**config.mk**
```make
export PLATFORM = asap7
export DESIGN_NAME = jtdd_char_rom_slot
export DESIGN_NICKNAME = d
export VERILOG_FILES = /design/src/rtl/jtdd_pkg.sv /design/src/rtl/jtdd_rom_cache.sv /design/src/rtl/jtdd_char_rom_slot.sv
export SDC_FILE = /design/constraint.sdc
export NUM_CORES = 1
export LEC_CHECK = 0
export BUFFER_PORTS_ARGS = -buffer_cell BUFx2_ASAP7_75t_R
export CORE_ASPECT_RATIO = 1.75
export CORE_MARGIN = 2
export CORE_UTILIZATION = 35
export CORNER = BC
export CTS_BUF_LIST = BUFx2_ASAP7_75t_R BUFx4_ASAP7_75t_R BUFx8_ASAP7_75t_R
export DETAILED_ROUTE_END_ITERATION = 12
export PLACE_DENSITY = 0.66
export SLEW_MARGIN = 0
export SYNTH_ARGS = -nofsm -noshare
export SYNTH_HDL_FRONTEND = slang
export SYNTH_HIERARCHICAL = 1
export SYNTH_MINIMUM_KEEP_SIZE = 0
export SYNTH_SLANG_ARGS = --single-unit
```
**constraint.sdc**
```tcl
# times in ps, capacitances in fF
create_clock -name clk -period 308 [get_ports clk]
set_input_delay 0 -clock clk [delete_from_list [all_inputs] [get_ports clk]]
set_output_delay 0 -clock clk [all_outputs]
set_load 5 [all_outputs]
```
**src/rtl/jtdd_pkg.sv**
```systemverilog
// Shared types and constants for the JTDD char ROM slot.
// The optional two-entry cache is selected with JTDD_CHAR_CACHE2_EN.
package jtdd_pkg;

  localparam int SDRAM_AW = 22;

  typedef enum logic [1:0] {
    ST_IDLE = 2'd0,
    ST_REQ  = 2'd1,
    ST_WAIT = 2'd2
  } state_t;

  function automatic logic [7:0] sel_byte(input logic [15:0] word, input logic hi);
    sel_byte = hi ? word[15:8] : word[7:0];
  endfunction

endpackage

```
**src/rtl/jtdd_rom_cache.sv**
```systemverilog
// Tag/data/valid storage with combinational lookup for the char ROM slot.
// JTDD_CHAR_CACHE2_EN selects two entries with replace-not-most-recently-hit.
module jtdd_rom_cache #(
  parameter int TW = 14
) (
  input  logic          clk,
  input  logic          rst,
  input  logic [TW-1:0] i_tag,
  output logic          o_hit,
  output logic [15:0]   o_data,
  input  logic          i_wr,
  input  logic [TW-1:0] i_wr_tag,
  input  logic [15:0]   i_wr_data
);

`ifdef JTDD_CHAR_CACHE2_EN
  localparam int NE = 2;
`else
  localparam int NE = 1;
`endif

  logic [TW-1:0] r_tag  [NE];
  logic [15:0]   r_data [NE];
  logic [NE-1:0] r_valid;
  logic [NE-1:0] w_hit_oh;
  logic [NE-1:0] w_victim_oh;

  // Lookup of the current tag against all valid entries
  always_comb begin
    o_data   = 16'h0000;
    w_hit_oh = {NE{1'b0}};
    for (int i = 0; i < NE; i++) begin
      if (r_valid[i] && (r_tag[i] == i_tag)) begin
        w_hit_oh[i] = 1'b1;
        o_data      = r_data[i];
      end else begin
        w_hit_oh[i] = 1'b0;
      end
    end
    o_hit = |w_hit_oh;
  end

`ifdef JTDD_CHAR_CACHE2_EN
  logic r_mru;

  // Victim: an empty entry first, otherwise the entry not most recently hit
  always_comb begin
    if (!r_valid[0]) begin
      w_victim_oh = 2'b01;
    end else if (!r_valid[1]) begin
      w_victim_oh = 2'b10;
    end else if (o_hit) begin
      w_victim_oh = ~w_hit_oh;
    end else if (r_mru) begin
      w_victim_oh = 2'b01;
    end else begin
      w_victim_oh = 2'b10;
    end
  end

  // Most-recently-hit tracker
  always_ff @(posedge clk) begin
    if (rst) begin
      r_mru <= 1'b0;
    end else if (o_hit) begin
      r_mru <= w_hit_oh[1];
    end else begin
      r_mru <= r_mru;
    end
  end
`else
  // A single entry is always the victim
  always_comb begin
    w_victim_oh = {NE{1'b1}};
  end
`endif

  // Storage update on a completed fetch
  always_ff @(posedge clk) begin
    if (rst) begin
      r_valid <= {NE{1'b0}};
      for (int i = 0; i < NE; i++) begin
        r_tag[i]  <= {TW{1'b0}};
        r_data[i] <= 16'h0000;
      end
    end else begin
      for (int i = 0; i < NE; i++) begin
        if (i_wr && w_victim_oh[i]) begin
          r_valid[i] <= 1'b1;
          r_tag[i]   <= i_wr_tag;
          r_data[i]  <= i_wr_data;
        end
      end
    end
  end

endmodule

```
**src/rtl/jtdd_char_rom_slot.sv**
```systemverilog
// Char ROM slot: serves layer byte reads from a small word cache, filling misses from SDRAM.
// Build option JTDD_CHAR_CACHE2_EN enables a two-entry cache (see jtdd_rom_cache).
module jtdd_char_rom_slot
  import jtdd_pkg::*;
#(
  parameter logic [SDRAM_AW-1:0] OFFSET = 22'h0,
  parameter int                  AW     = 15
) (
  input  logic                clk,
  input  logic                rst,
  input  logic [AW-1:0]       char_addr,
  output logic [7:0]          rom_data,
  output logic                rom_ok,
  output logic [SDRAM_AW-1:0] sdram_addr,
  output logic                sdram_req,
  input  logic                sdram_ack,
  input  logic                data_rdy,
  input  logic [15:0]         sdram_data
);

  localparam int TW = AW - 1;

  state_t              r_state;
  state_t              w_next;
  logic [TW-1:0]       w_cur_tag;
  logic [TW-1:0]       r_tag;
  logic                w_hit;
  logic [15:0]         w_word;
  logic                w_launch;
  logic                w_fill;
  logic [SDRAM_AW-1:0] r_sdram_addr;
  logic                r_sdram_req;
  logic [7:0]          r_rom_data;
  logic                r_rom_ok;

  assign w_cur_tag = char_addr[AW-1:1];

  jtdd_rom_cache #(.TW(TW)) u_cache (
    .clk       (clk),
    .rst       (rst),
    .i_tag     (w_cur_tag),
    .o_hit     (w_hit),
    .o_data    (w_word),
    .i_wr      (w_fill),
    .i_wr_tag  (r_tag),
    .i_wr_data (sdram_data)
  );

  // State register
  always_ff @(posedge clk) begin
    if (rst) begin
      r_state <= ST_IDLE;
    end else begin
      r_state <= w_next;
    end
  end

  // Next-state: once launched, a fetch always runs to completion
  always_comb begin
    w_next = r_state;
    case (r_state)
      ST_IDLE: if (!w_hit)    w_next = ST_REQ;  else w_next = ST_IDLE;
      ST_REQ:  if (sdram_ack) w_next = ST_WAIT; else w_next = ST_REQ;
      ST_WAIT: if (data_rdy)  w_next = ST_IDLE; else w_next = ST_WAIT;
      default: w_next = ST_IDLE;
    endcase
  end

  // FSM decode; handshake strobes only count in their own state
  always_comb begin
    w_launch = (r_state == ST_IDLE) && !w_hit;
    w_fill   = (r_state == ST_WAIT) && data_rdy;
  end

  // Registered outputs and the latched fetch tag
  always_ff @(posedge clk) begin
    if (rst) begin
      r_tag        <= {TW{1'b0}};
      r_sdram_addr <= {SDRAM_AW{1'b0}};
      r_sdram_req  <= 1'b0;
      r_rom_data   <= 8'h00;
      r_rom_ok     <= 1'b0;
    end else begin
      if (w_launch) begin
        r_tag        <= w_cur_tag;
        r_sdram_addr <= OFFSET + SDRAM_AW'(w_cur_tag);
      end
      r_sdram_req <= (w_next == ST_REQ);
      r_rom_ok    <= w_hit;
      if (w_hit) begin
        r_rom_data <= sel_byte(w_word, char_addr[0]);
      end
    end
  end

  assign sdram_addr = r_sdram_addr;
  assign sdram_req  = r_sdram_req;
  assign rom_data   = r_rom_data;
  assign rom_ok     = r_rom_ok;

endmodule

```
## Word-level counts from Yosys, hierarchy flattened

Memory sizes are Yosys's and may differ from the RTL's.
Cells that the tools add are included.

| word-level totals | value |
|---|---|
| register bits after elaboration | 27 |
| logic and storage cells | 35 |
| bits in writable memories | 30 |
| memories | 2 |
| bits of input ports | 35 |
| output and inout port bits | 32 |

| operators by class | value |
|---|---|
| equality and inequality tests | 4 |
| mux-type cells | 16 |
| reductions and logical operators | 7 |

Memory list:

| memory | words | bits a word | rd ports | clocked after memory_dff | write ports | line | text |
|---|---|---|---|---|---|---|---|
| u_cache.r_data | 1 | 16 | 1 | 0 | 1 | jtdd_rom_cache.sv:23 | `logic [15:0] r_data [NE];` |
| u_cache.r_tag | 1 | 14 | 1 | 0 | 1 | jtdd_rom_cache.sv:22 | `logic [TW-1:0] r_tag [NE];` |

Operator list:

| kind | count |
|---|---|
| two-way mux 16 bit | 2 |
| OR reduction 16 bit | 1 |
| == test 14 bit | 1 |
| two-way mux 14 bit | 1 |
| OR reduction 14 bit | 1 |
| two-way mux 1 bit | 9 |
| two-way mux 8 bit | 1 |
| one-hot mux 2 bit (3 select lines) | 1 |
| == test 2 x 1 -> 1 bit, second input constant | 2 |
| two-way mux 2 bit | 2 |
| logical AND 1 bit | 3 |
| == test 2 bit, second input constant | 1 |
| zero test 2 bit | 1 |
| zero test 1 bit | 1 |

## Longest topological paths before layout

Gate-level depths: netlist of run 1.

| depth | value |
|---|---|
| word-level depth | 7 |
| depth in mapped cells | 9 |
| mapped depth without buffers | 7 |

## Modules after synthesis

Netlist of run 1, hierarchy kept.

By module, submodules not included:

| module | times used | area each (µm²) | sequential area each (µm²) | cells each |
|---|---|---|---|---|
| jtdd_rom_cache | 1 | 21.637 | 9.040 | 157 |
| jtdd_char_rom_slot | 1 | 18.808 | 7.290 | 156 |

## Worst setup path before layout of run 1

OpenSTA, ideal clock, no wires.

| path | value |
|---|---|
| path type | reg-to-reg |
| start | mem u_cache.r_tag[0][8] |
| end | reg r_sdram_addr[0] (netlist: sdram_addr[0]) |
| setup slack | 71.7 ps |
| setup time | 15.0 ps |
| path buffers | 3 |
| stages on the path, launching flop included | 10 |
| required time | 293.0 ps |
| clock period less this slack | 236.3 ps |
| arrival time | 221.3 ps |
| path through | DFFHQNx1 -> XOR2x1 -> AND4x1 -> AND4x2 -> BUFx6f -> AND3x1 -> BUFx2 -> OR3x2 -> BUFx6f -> AO21x2 |

| between the ends | value |
|---|---|
| word-level cells in the longest chain between the ends | 6 |

Ends and longest elaborated chain:

| element | line | text |
|---|---|---|
| start, declared | jtdd_rom_cache.sv:22 |  |
| memory read (1 x 14 bit) | -- |  |
| == test 14 bit | jtdd_rom_cache.sv:33 | `if (r_valid[i] && (r_tag[i] == i_tag)) begin` |
| logical AND 1 bit | jtdd_rom_cache.sv:33 |  |
| two-way mux 1 bit | jtdd_rom_cache.sv:33 |  |
| net w_hit | jtdd_char_rom_slot.sv:27 | `logic w_hit;` |
| zero test 1 bit | jtdd_char_rom_slot.sv:71 | `w_launch = (r_state == ST_IDLE) && !w_hit;` |
| logical AND 1 bit | jtdd_char_rom_slot.sv:71 |  |
| end signal, assigned | jtdd_char_rom_slot.sv:79 | `r_sdram_addr <= {SDRAM_AW{1'b0}};` |
| end signal, assigned | jtdd_char_rom_slot.sv:86 | `r_sdram_addr <= OFFSET + SDRAM_AW'(w_cur_tag);` |
| end, declared | jtdd_char_rom_slot.sv:31 | `logic [SDRAM_AW-1:0] r_sdram_addr;` |

The timed path passes the listed nets, and every way through them passes these cells.
A chain may end at the register's enable or synchronous reset.

## Worst setup path after layout of run 1

| path | value |
|---|---|
| start | mem u_cache.r_tag[0][13] |
| end | reg r_sdram_addr[11] (netlist: sdram_addr[11]) |

The elaborated chain is that of the path after synthesis.

==> impl_metrics.toml, run 1 <==
[detailed_routing]
drtIter0Drc = 100
dr.pass1.iters = 4
wl_per_cell_um = 1.801
routed_wl_um = 987
vias = 3166
detail-route-antenna-nets = 0
route.detailed.drc = 0
route.detailed.vias_per_inst = 5.777

[setup_path]
critical_path_required_ps = 354
worstSetupStartpointType = "flip-flop"
crit_path_end_kind = "flip-flop"
crit_path_max_fanout = 23
cp.arrival_ps = 319
critPathSlowestCell = "DFFHQNx1"
cpPeakStageDelay_ps = 48
critical_path_class = "flip-flop to flip-flop"
crit_chain = "XOR2x1, AND4x1, AND4x2, AND3x1, INVx1, AND5x1, AO21x1"

[pwr]
p_sw_w = 0.0001633
power_leakage_nw = 31.58
vdd_drop_max_v = 0.002586
seqPwrFrac_pct = 53.4
clkPwrFrac_pct = 26.0
power_density_mw_per_mm2 = 10480
p_comb_share_pct = 20.6
p_int_w = 0.0003902
p_sw_share_pct = 29.50

[floorplan]
die_h_um = 18.22
start_util_pct = 35.80
die_area_sq_um = 220.9
io_pins = 67
die_w_um = 12.13
num_rows = 52
core_area_sq_um = 113.0

[placement]
dp_hpwl_um = 723.7
io_buffers = 58
gp_congestion = 0.5294

[final_layout]
nFillCells = 626
area.sequential_sq_um = 16.33
diodes = 0
nNetsFinal = 478
multiInputGateArea_sq_um = 18.91
final_util_pct = 46.76
drive_gt1_share_pct = 53.15
synthToLayoutAreaGrowth_pct = 30.61

[status]
status = "complete, no violations"

[clock_tree]
clock_latency_ps = 46
cts_buffer_depth = 2
cts_root_buf = "BUFx4"
cts_resized = 0
numCtsBuffers = 5
cts_sinks = 56
path_clk_slew_ps = 25
h-tree-depth = 2
post-cts-setup-buffer-count = 0
tritoncts = "built"
postCtsHoldBufs = 83

[sta]
final-hold-violation-count = 0
slew_headroom_pct = 57.49
rsz0062_at_grt = "no"
fin_crit_sh_pct = 88.75
tns_ps = 0
tightest_slew_ps = 136.0
fin_worst_skew_ps = 3.832
period_minus_slack_ps = 273.4
drv_slew = 0
setup_viol = 0
max_freq_mhz = 3658

[yosys]
ys_types = 27
synth_area_per_cell_sq_um = 0.1292
ys_seq_area_share_pct = 40.37
ys_ff_latch = 56
ys_top_cells_by_count = "DFFHQNx1 (56), INVx1 (52), OA211x2 (39)"
synth_area_sq_um = 40.45
netlist.area_leader.share_pct = 40.37
async_flop_share_pct = 0
netlist_instances = 313
yosysTopAreaCell = "DFFHQNx1"
yosys-top-cells-area = "DFFHQNx1 (40%), OA211x2 (11%), NAND2x1 (8.2%), INVx1 (5.6%), AND4x2 (4.9%)"
synthFlopType = "DFFHQNx1"
synth.most_common_cell = "DFFHQNx1"
ys.warnings.count = 33

[global_routing]
grt_overflow_total = 0
grt_pass1_wl_um = 1567
grt_util_all_layers_pct = 5.445
grt_max_degree = 34
grt_pass1_vias = 3267

[worst_hold_path]
hp-class = "input port to flip-flop"

[run]
cap_viol_max_count = 0
## flip-flops by register name (all words and copies together), names as in the netlist
name / count
u_cache/r_data: 16
sdram_addr: 14
rom_ok: 1
r_state: 2
rom_data: 8
u_cache/r_tag: 14
u_cache/r_valid: 1
## through the flow
step | setup slack, ps | std cells | total power, W | cell area (sq um) | hold WS, ps
floorplan | 71.69 | 320 | 0.0003798 | 40.75 | -5.266
global placement | 43.23 | 457 | 0.0003991 | 45.99 | 21.58
detailed placement | 39.20 | 457 | 0.0003996 | 45.99 | 21.59
CTS | 42.75 | 548 | 0.0005559 | 52.82 | 0.5857
global route | 26.84 | 548 | 0.0005690 | 52.82 | 0.5384
finish | 34.65 | 548 | 0.0005535 | 52.82 | 1.313
## final cells by class
cell class                 instances  area share, %
inverter                          54          4.665
tie                                8         0.6624
sequential                        56          30.91
multi-input combinational        170          35.80
clock buffer                       5         0.9661
timing repair buffer             148          20.73
clock inverter                     3         0.5244
tap                              104          5.741
## logic make-up after synthesis
| group | Yosys count | share of synthesized area [%] |
|---|---|---|
| XOR/XNOR | 11 | 4.506 |
| AO/OA/AOI/OAI | 67 | 20.01 |
| flip-flops | 56 | 40.37 |
| other | 1 | 0.1081 |
| AND/OR/NAND/NOR | 92 | 22.24 |
| buffers and inverters | 86 | 12.76 |
## worst max-delay path, delay by kind of cell (launching register included)
family / cells / cell delay [ps]
and+or+nand+nor: 4 / 129
DFF: 1 / 48
buffers and inverters: 1 / 47
xor gates and xnor gates: 1 / 19
AOI/OAI and AO/OA: 1 / 16
## power groups by stage
stage	sequential, W	clock (W)	combinational (W)
floorplan	0.000307	0	0.0000725
global placement	0.000307	0	0.0000925
detailed placement	0.000307	0	0.0000929
CTS	0.000296	0.000146	0.000114
global route	0.000296	0.000153	0.000119
finish	0.000296	0.000144	0.000114
## layer usage
metal  routed length, um  track usage (%)  vias up  share of wire [%]
M1                     -                -     1300                  -
M2                   312            9.303     1685                 32
M3                   560            13.12      137                 57
M4                    62            1.727       44                6.3
M5                    52            1.947        0                5.3
M6                     0                0        0                  0
M7                     0                0        -                  0
## cells in the final DEF, fill, tap and decap left out
master,netlist,final
OR3x2,1,1
AOI211x1,8,8
TIELOx1,1,8
NOR2x1,14,14
BUFx3,0,6
AO21x2,10,10
OA211x2,39,39
AO21x1,4,4
INVx4,0,2
BUFx4,0,5
AND3x1,3,3
AOI22x1,1,1
BUFx6f,4,1
INVx2,0,1
INVx5,1,2
OA21x2,1,1
INVx1,52,51
OA222x2,1,1
NAND2x1,38,38
AND4x2,17,17
XOR2x1,4,4
XOR2x2,7,7
AND5x1,14,14
AND2x2,1,1
DFFHQNx1,56,56
AND4x1,2,2
AOI21x1,3,3
OR3x1,2,2
INVx3,1,1
BUFx2,26,141
## worst paths after layout
path                        startpoint               to  slack [ps]  cells past startpoint
setup / recovery  u_cache/r_tag[0][13]   sdram_addr[11]          35                      7
hold / removal               sdram_ack       r_state[0]           1                      5
setup reg to reg  u_cache/r_tag[0][13]   sdram_addr[11]          35                      7
hold reg to reg        u_cache/r_valid  u_cache/r_valid          38                      1
Note: power is estimated with default switching activity, not from simulation.
==> inputs of run 2 (changes only) <==
--- a/config.mk
+++ b/config.mk
@@ -12,6 +12,7 @@
 export CORNER = BC
 export CTS_BUF_LIST = BUFx2_ASAP7_75t_R BUFx4_ASAP7_75t_R BUFx8_ASAP7_75t_R
 export DETAILED_ROUTE_END_ITERATION = 12
+export MAX_ROUTING_LAYER = M5
 export PLACE_DENSITY = 0.66
 export SLEW_MARGIN = 0
 export SYNTH_ARGS = -nofsm -noshare
==> run 2 against run 1 <==
Effect of this change:
- register-to-register slack gained 4 ps
- sequential power is essentially flat
- non-clock buffer count is the same
- sequential share of layout area is essentially flat
- worst hold slack gained 1.3 ps
- core utilization is essentially flat
- via count is essentially flat
==> impl_metrics.toml, run 2 (synthesized netlist as in run 1, its figures left out) <==
[status]
status = "complete, no violations"

[sta]
setup_viol = 0
tightest_slew_ps = 133.6
drv_slew = 0
period_minus_slack_ps = 269.8
fin_crit_sh_pct = 87.59
rsz0062_at_grt = "no"
tns_ps = 0
slew_headroom_pct = 58.25
max_freq_mhz = 3707
fin_worst_skew_ps = 3.423
final-hold-violation-count = 0

[global_routing]
grt_overflow_total = 0
grt_pass1_wl_um = 1534
grt_max_degree = 34
grt_util_all_layers_pct = 6.988
grt_pass1_vias = 3236

[floorplan]
die_w_um = 12.13
die_area_sq_um = 220.9
core_area_sq_um = 113.0
num_rows = 52
start_util_pct = 35.80
io_pins = 67
die_h_um = 18.22

[pwr]
power.total_w = 0.0005576
power_leakage_nw = 31.61
vdd_drop_max_v = 0.002640
power_density_mw_per_mm2 = 10550

[placement]
gp_congestion = 0.5616
dp_hpwl_um = 722.9
io_buffers = 58

[detailed_routing]
wl_m2_um = 318
route.detailed.drc = 0
vias = 3168
dr.pass1.iters = 4
m4WireLength_um = 59
detail-route-antenna-nets = 0
wl_per_cell_um = 1.790
route.detailed.vias_per_inst = 5.781
drtIter0Drc = 73
highest_layer = "M5"
wl_m3_um = 546
routed_wl_um = 981

[clock_tree]
numCtsBuffers = 5
cts_sinks = 56
path_clk_slew_ps = 23
tritoncts = "built"
h-tree-depth = 2
cts_resized = 0
clock_latency_ps = 45
post-cts-setup-buffer-count = 0
cts_buffer_depth = 2
postCtsHoldBufs = 83
cts_root_buf = "BUFx4"

[setup_path]
cpPeakStageDelay_ps = 47
crit_path_max_fanout = 23
critPathSlowestCell = "DFFHQNx1"
critical_path_required_ps = 353
regToRegSetupSlack_ps = 38
cp_top_family = "simple AND/OR/NAND/NOR gates"
cp.arrival_ps = 315
worstSetupStartpointType = "flip-flop"
crit_path_end_kind = "flip-flop"
cp.buffers_inverters = 1
critical_path_class = "flip-flop to flip-flop"
crit_chain = "XOR2x1, AND4x1, AND4x2, AND3x1, INVx1, AND5x1, AO21x1"

[final_layout]
nFillCells = 637
final_cell_mix = "BUFx2 (143), DFFHQNx1 (56), INVx1 (51)"
layout_commonest_cell = "BUFx2"
largest_register_ff_count = 16
drive_gt1_share_pct = 53.15
diodes = 0
largest_register = "u_cache/r_data"
synthToLayoutAreaGrowth_pct = 30.71
nNetsFinal = 478

[run]
cap_viol_max_count = 0

[worst_hold_path]
hp-class = "input port to flip-flop"
-- run 2: changes by cell type in the layout (fill, tap and decap cells not counted) --
cell	before	now
INVx5	2	1
INVx4	2	0
BUFx2	141	143
BUFx8	0	1
-- run 2: routing by layer --
metal	vias to the layer above	track usage, %
M1	1300	-
M2	1680	9.043
M3	140	12.83
M4	48	1.763
M5	0	2.131
M6	0	-
M7	-	-
-- run 2: report_power, final --
| part | switching (W) | total (W) | internal, W |
|---|---|---|---|
| Sequential | 0.00000815 | 0.000296 | 0.000287 |
| Combinational | 0.0000578 | 0.000114 | 0.0000560 |
| Clock | 0.0000859 | 0.000148 | 0.0000622 |
| Total | 0.000152 | 0.000558 | 0.000406 |
-- run 2: worst register-to-register path: stages (launching register included) --
cell and delay (ps):
DFFHQNx1 47, XOR2x1 18, AND4x1 23, AND4x2 45, AND3x1 31, INVx1 46, AND5x1 46, AO21x1 16
-- run 2: final cells by class --
cell class,instances,area (sq um),area share (%)
Tie cell,8,0.3499,0.6619
Timing Repair Buffer,148,10.95,20.71
Clock buffer,8,0.8311,1.572
Tap cell,104,3.033,5.736
Multi-Input combinational cell,170,18.91,35.77
Inverter,54,2.464,4.661
Sequential cell,56,16.33,30.89
-- run 2: through the flow --
| step | cells | worst slack (ps) | utilization [%] | cell area (sq um) | hold slack (ps) |
|---|---|---|---|---|---|
| CTS | 548 | 41.21 | 46.80 | 52.87 | 2.300 |
| global placement | 457 | 43.17 | 40.71 | 45.99 | 21.57 |
| detailed placement | 457 | 38.46 | 40.71 | 45.99 | 22.00 |
| floorplan | 320 | 71.69 | - | 40.75 | -5.266 |
| global route | 548 | 31.22 | 46.80 | 52.87 | 2.266 |
| finish | 548 | 38.21 | 46.80 | 52.87 | 2.625 |
-- run 2: worst paths after layout --
| kind | from | end | cells after the start |
|---|---|---|---|
| worst max-delay path | u_cache/r_tag[0][11] | sdram_addr[10] | 7 |
| worst min-delay path | sdram_ack | r_state[0] | 5 |
| worst min register to register | u_cache/r_valid | u_cache/r_valid | 1 |
| worst max register to register | u_cache/r_tag[0][11] | sdram_addr[10] | 7 |
==> inputs of run 3 (changes only) <==
--- a/config.mk
+++ b/config.mk
@@ -5,6 +5,7 @@
 export SDC_FILE = /design/constraint.sdc
 export NUM_CORES = 1
 export LEC_CHECK = 0
+export ABC_AREA = 1
 export BUFFER_PORTS_ARGS = -buffer_cell BUFx2_ASAP7_75t_R
 export CORE_ASPECT_RATIO = 1.75
 export CORE_MARGIN = 2
@@ -13,7 +14,7 @@
 export CTS_BUF_LIST = BUFx2_ASAP7_75t_R BUFx4_ASAP7_75t_R BUFx8_ASAP7_75t_R
 export DETAILED_ROUTE_END_ITERATION = 12
 export MAX_ROUTING_LAYER = M5
-export PLACE_DENSITY = 0.66
+export PLACE_DENSITY = 0.65
 export SLEW_MARGIN = 0
 export SYNTH_ARGS = -nofsm -noshare
 export SYNTH_HDL_FRONTEND = slang
==> run 3 against run 2 <==
Effect of this change:
- largest power group unchanged
- routed wire length shrank 3.6%
- non-clock buffer count grew 33
- worst hold slack lost 2.3 ps
- clock power shrank 3%
- worst setup slack gained 17 ps
- via count shrank 1.9%
- area after synthesis grew 6.7%
==> impl_metrics.toml, run 3 <==
[status]
status = "complete, no violations"

[yosys]
yosysTopAreaCell = "DFFHQNx1"
yosys-top-cells-area = "DFFHQNx1 (38%), AO22x1 (9.1%), AOI21x1 (6.8%), NOR3x2 (6.1%), INVx1 (6.0%)"
async_flop_share_pct = 0
synth_area_per_cell_sq_um = 0.1366
ys.warnings.count = 33
ys_types = 27
synth_area_sq_um = 43.16
ys_ff_latch = 56
synthFlopType = "DFFHQNx1"
synth.most_common_cell = "INVx1"
ys_seq_area_share_pct = 37.84
ys_top_cells_by_count = "INVx1 (59), DFFHQNx1 (56), AO22x1 (30)"
netlist_instances = 316
netlist.area_leader.share_pct = 37.84

[clock_tree]
path_clk_slew_ps = 23
postCtsHoldBufs = 104
cts_root_buf = "BUFx4"
clock_latency_ps = 46
h-tree-depth = 2
cts_resized = 0
post-cts-setup-buffer-count = 0
cts_sinks = 56
numCtsBuffers = 5
tritoncts = "built"
cts_buffer_depth = 2

[global_routing]
grt_pass1_vias = 3189
grt_max_degree = 32
grt_util_all_layers_pct = 6.553
grt_pass1_wl_um = 1473
grt_overflow_total = 0

[detailed_routing]
m4WireLength_um = 65
routed_wl_um = 946
wl_m3_um = 510
route.detailed.drc = 0
route.detailed.vias_per_inst = 5.243
wl_per_cell_um = 1.595
vias = 3109
detail-route-antenna-nets = 0
highest_layer = "M5"
wl_m2_um = 314
dr.pass1.iters = 2
drtIter0Drc = 15

[pwr]
vdd_drop_max_v = 0.002867
seqPwrFrac_pct = 51.7
p_sw_w = 0.0001716
power.total_w = 0.0005594
p_sw_share_pct = 30.68
p_comb_share_pct = 22.5
clkPwrFrac_pct = 25.8
p_int_w = 0.0003877
power_leakage_nw = 32.47
power_density_mw_per_mm2 = 9618

[placement]
dp_hpwl_um = 665.8
dp.cells = 464
place_area_sq_um = 48.55
io_buffers = 58
gp_congestion = 0.5501

[floorplan]
die_w_um = 12.39
num_rows = 53
io_pins = 67
start_util_pct = 36.27
core_area_sq_um = 119.0
die_h_um = 18.69
die_area_sq_um = 231.6

[final_layout]
post-route-cell-area_sq_um = 58.16
nFillCells = 628
stdcell_count = 593
synthToLayoutAreaGrowth_pct = 34.76
layout_commonest_cell = "BUFx2"
nNetsFinal = 521
diodes = 0
final_cell_mix = "BUFx2 (179), INVx1 (59), DFFHQNx1 (56)"
largest_register = "u_cache/r_data"
drive_gt1_share_pct = 49.08
largest_register_ff_count = 16

[sta]
tightest_slew_ps = 140.0
period_minus_slack_ps = 252.8
setup_viol = 0
rsz0062_at_grt = "no"
max_freq_mhz = 3956
tns_ps = 0
final-hold-violation-count = 0
slew_headroom_pct = 56.27
holdWs_ps = 0.2839
fin_crit_sh_pct = 82.07
drv_slew = 0
fin_worst_skew_ps = 3.465

[setup_path]
cp.arrival_ps = 299
crit_path_end_kind = "flip-flop"
critical_path_class = "flip-flop to flip-flop"
crit_path_max_fanout = 16
worstSetupStartpointType = "flip-flop"
critical_path_required_ps = 354

[run]
cap_viol_max_count = 0

[worst_hold_path]
hp-class = "input port to flip-flop"
run 3: cells by family after synthesis:
group / synth area share, %
other: 0.1014
DFF: 37.84
xor gates and xnor gates: 1.486
AOI/OAI and AO/OA: 24.05
and+or+nand+nor: 24.80
buffers and inverters: 11.72
run 3: metrics by stage:
stage | worst slack [ps] | utilization, %
4_1_cts | 55.89 | 47.83
3_3_place_gp | 79.87 | 40.80
6_report | 55.22 | 48.87
2_1_floorplan | 71.69 | -
5_1_grt | 40.96 | 48.87
3_5_place_dp | 76.64 | 40.80
run 3: critical path: stages, from the launching register on:
cell	delay, ps
DFFHQNx1	49
NOR2x1	14
NOR2x1	13
NAND2x2	9
NOR2x2	9
NAND2x2	9
NOR2x2	35
NOR2x2	48
NAND2x1	17
BUFx2	16
AOI21x1	7
BUFx2	18
run 3: final cells by class:
type / instances / area, sq um / share of cell area, %
timing repair buffer: 181 / 13.22 / 22.74
multi-input combinational: 174 / 21.72 / 37.35
sequential: 56 / 16.33 / 28.08
clock inverter: 3 / 0.2770 / 0.4763
clock buffer: 5 / 0.5103 / 0.8774
tap: 106 / 3.091 / 5.315
tie: 8 / 0.3499 / 0.6017
inverter: 60 / 2.654 / 4.563
run 3: path summary, 6_finish.rpt:
path | startpoint | endpoint | slack [ps] | cells past startpoint
min reg2reg | sdram_addr[10] | u_cache/r_tag[0][10] | 46 | 2
min | rst | r_state[0] | 0.3 | 2
max | u_cache/r_tag[0][10] | sdram_addr[1] | 55 | 11
max reg2reg | u_cache/r_tag[0][10] | sdram_addr[1] | 55 | 11
run 3: per-layer routing:
layer  global-route usage [%]  up-vias
M6                          -        0
M5                      2.260        0
M7                          -        -
M1                          -     1325
M2                      8.432     1648
M3                      11.71      102
M4                      1.796       34
run 3: power by group through the flow:
stage | clock [W] | combinational [W] | sequential (W)
floorplan | 0 | 0.0000691 | 0.000300
global placement | 0 | 0.0000903 | 0.000300
detailed placement | 0 | 0.0000908 | 0.000301
CTS | 0.000147 | 0.000121 | 0.000289
global route | 0.000153 | 0.000132 | 0.000290
finish | 0.000144 | 0.000126 | 0.000289
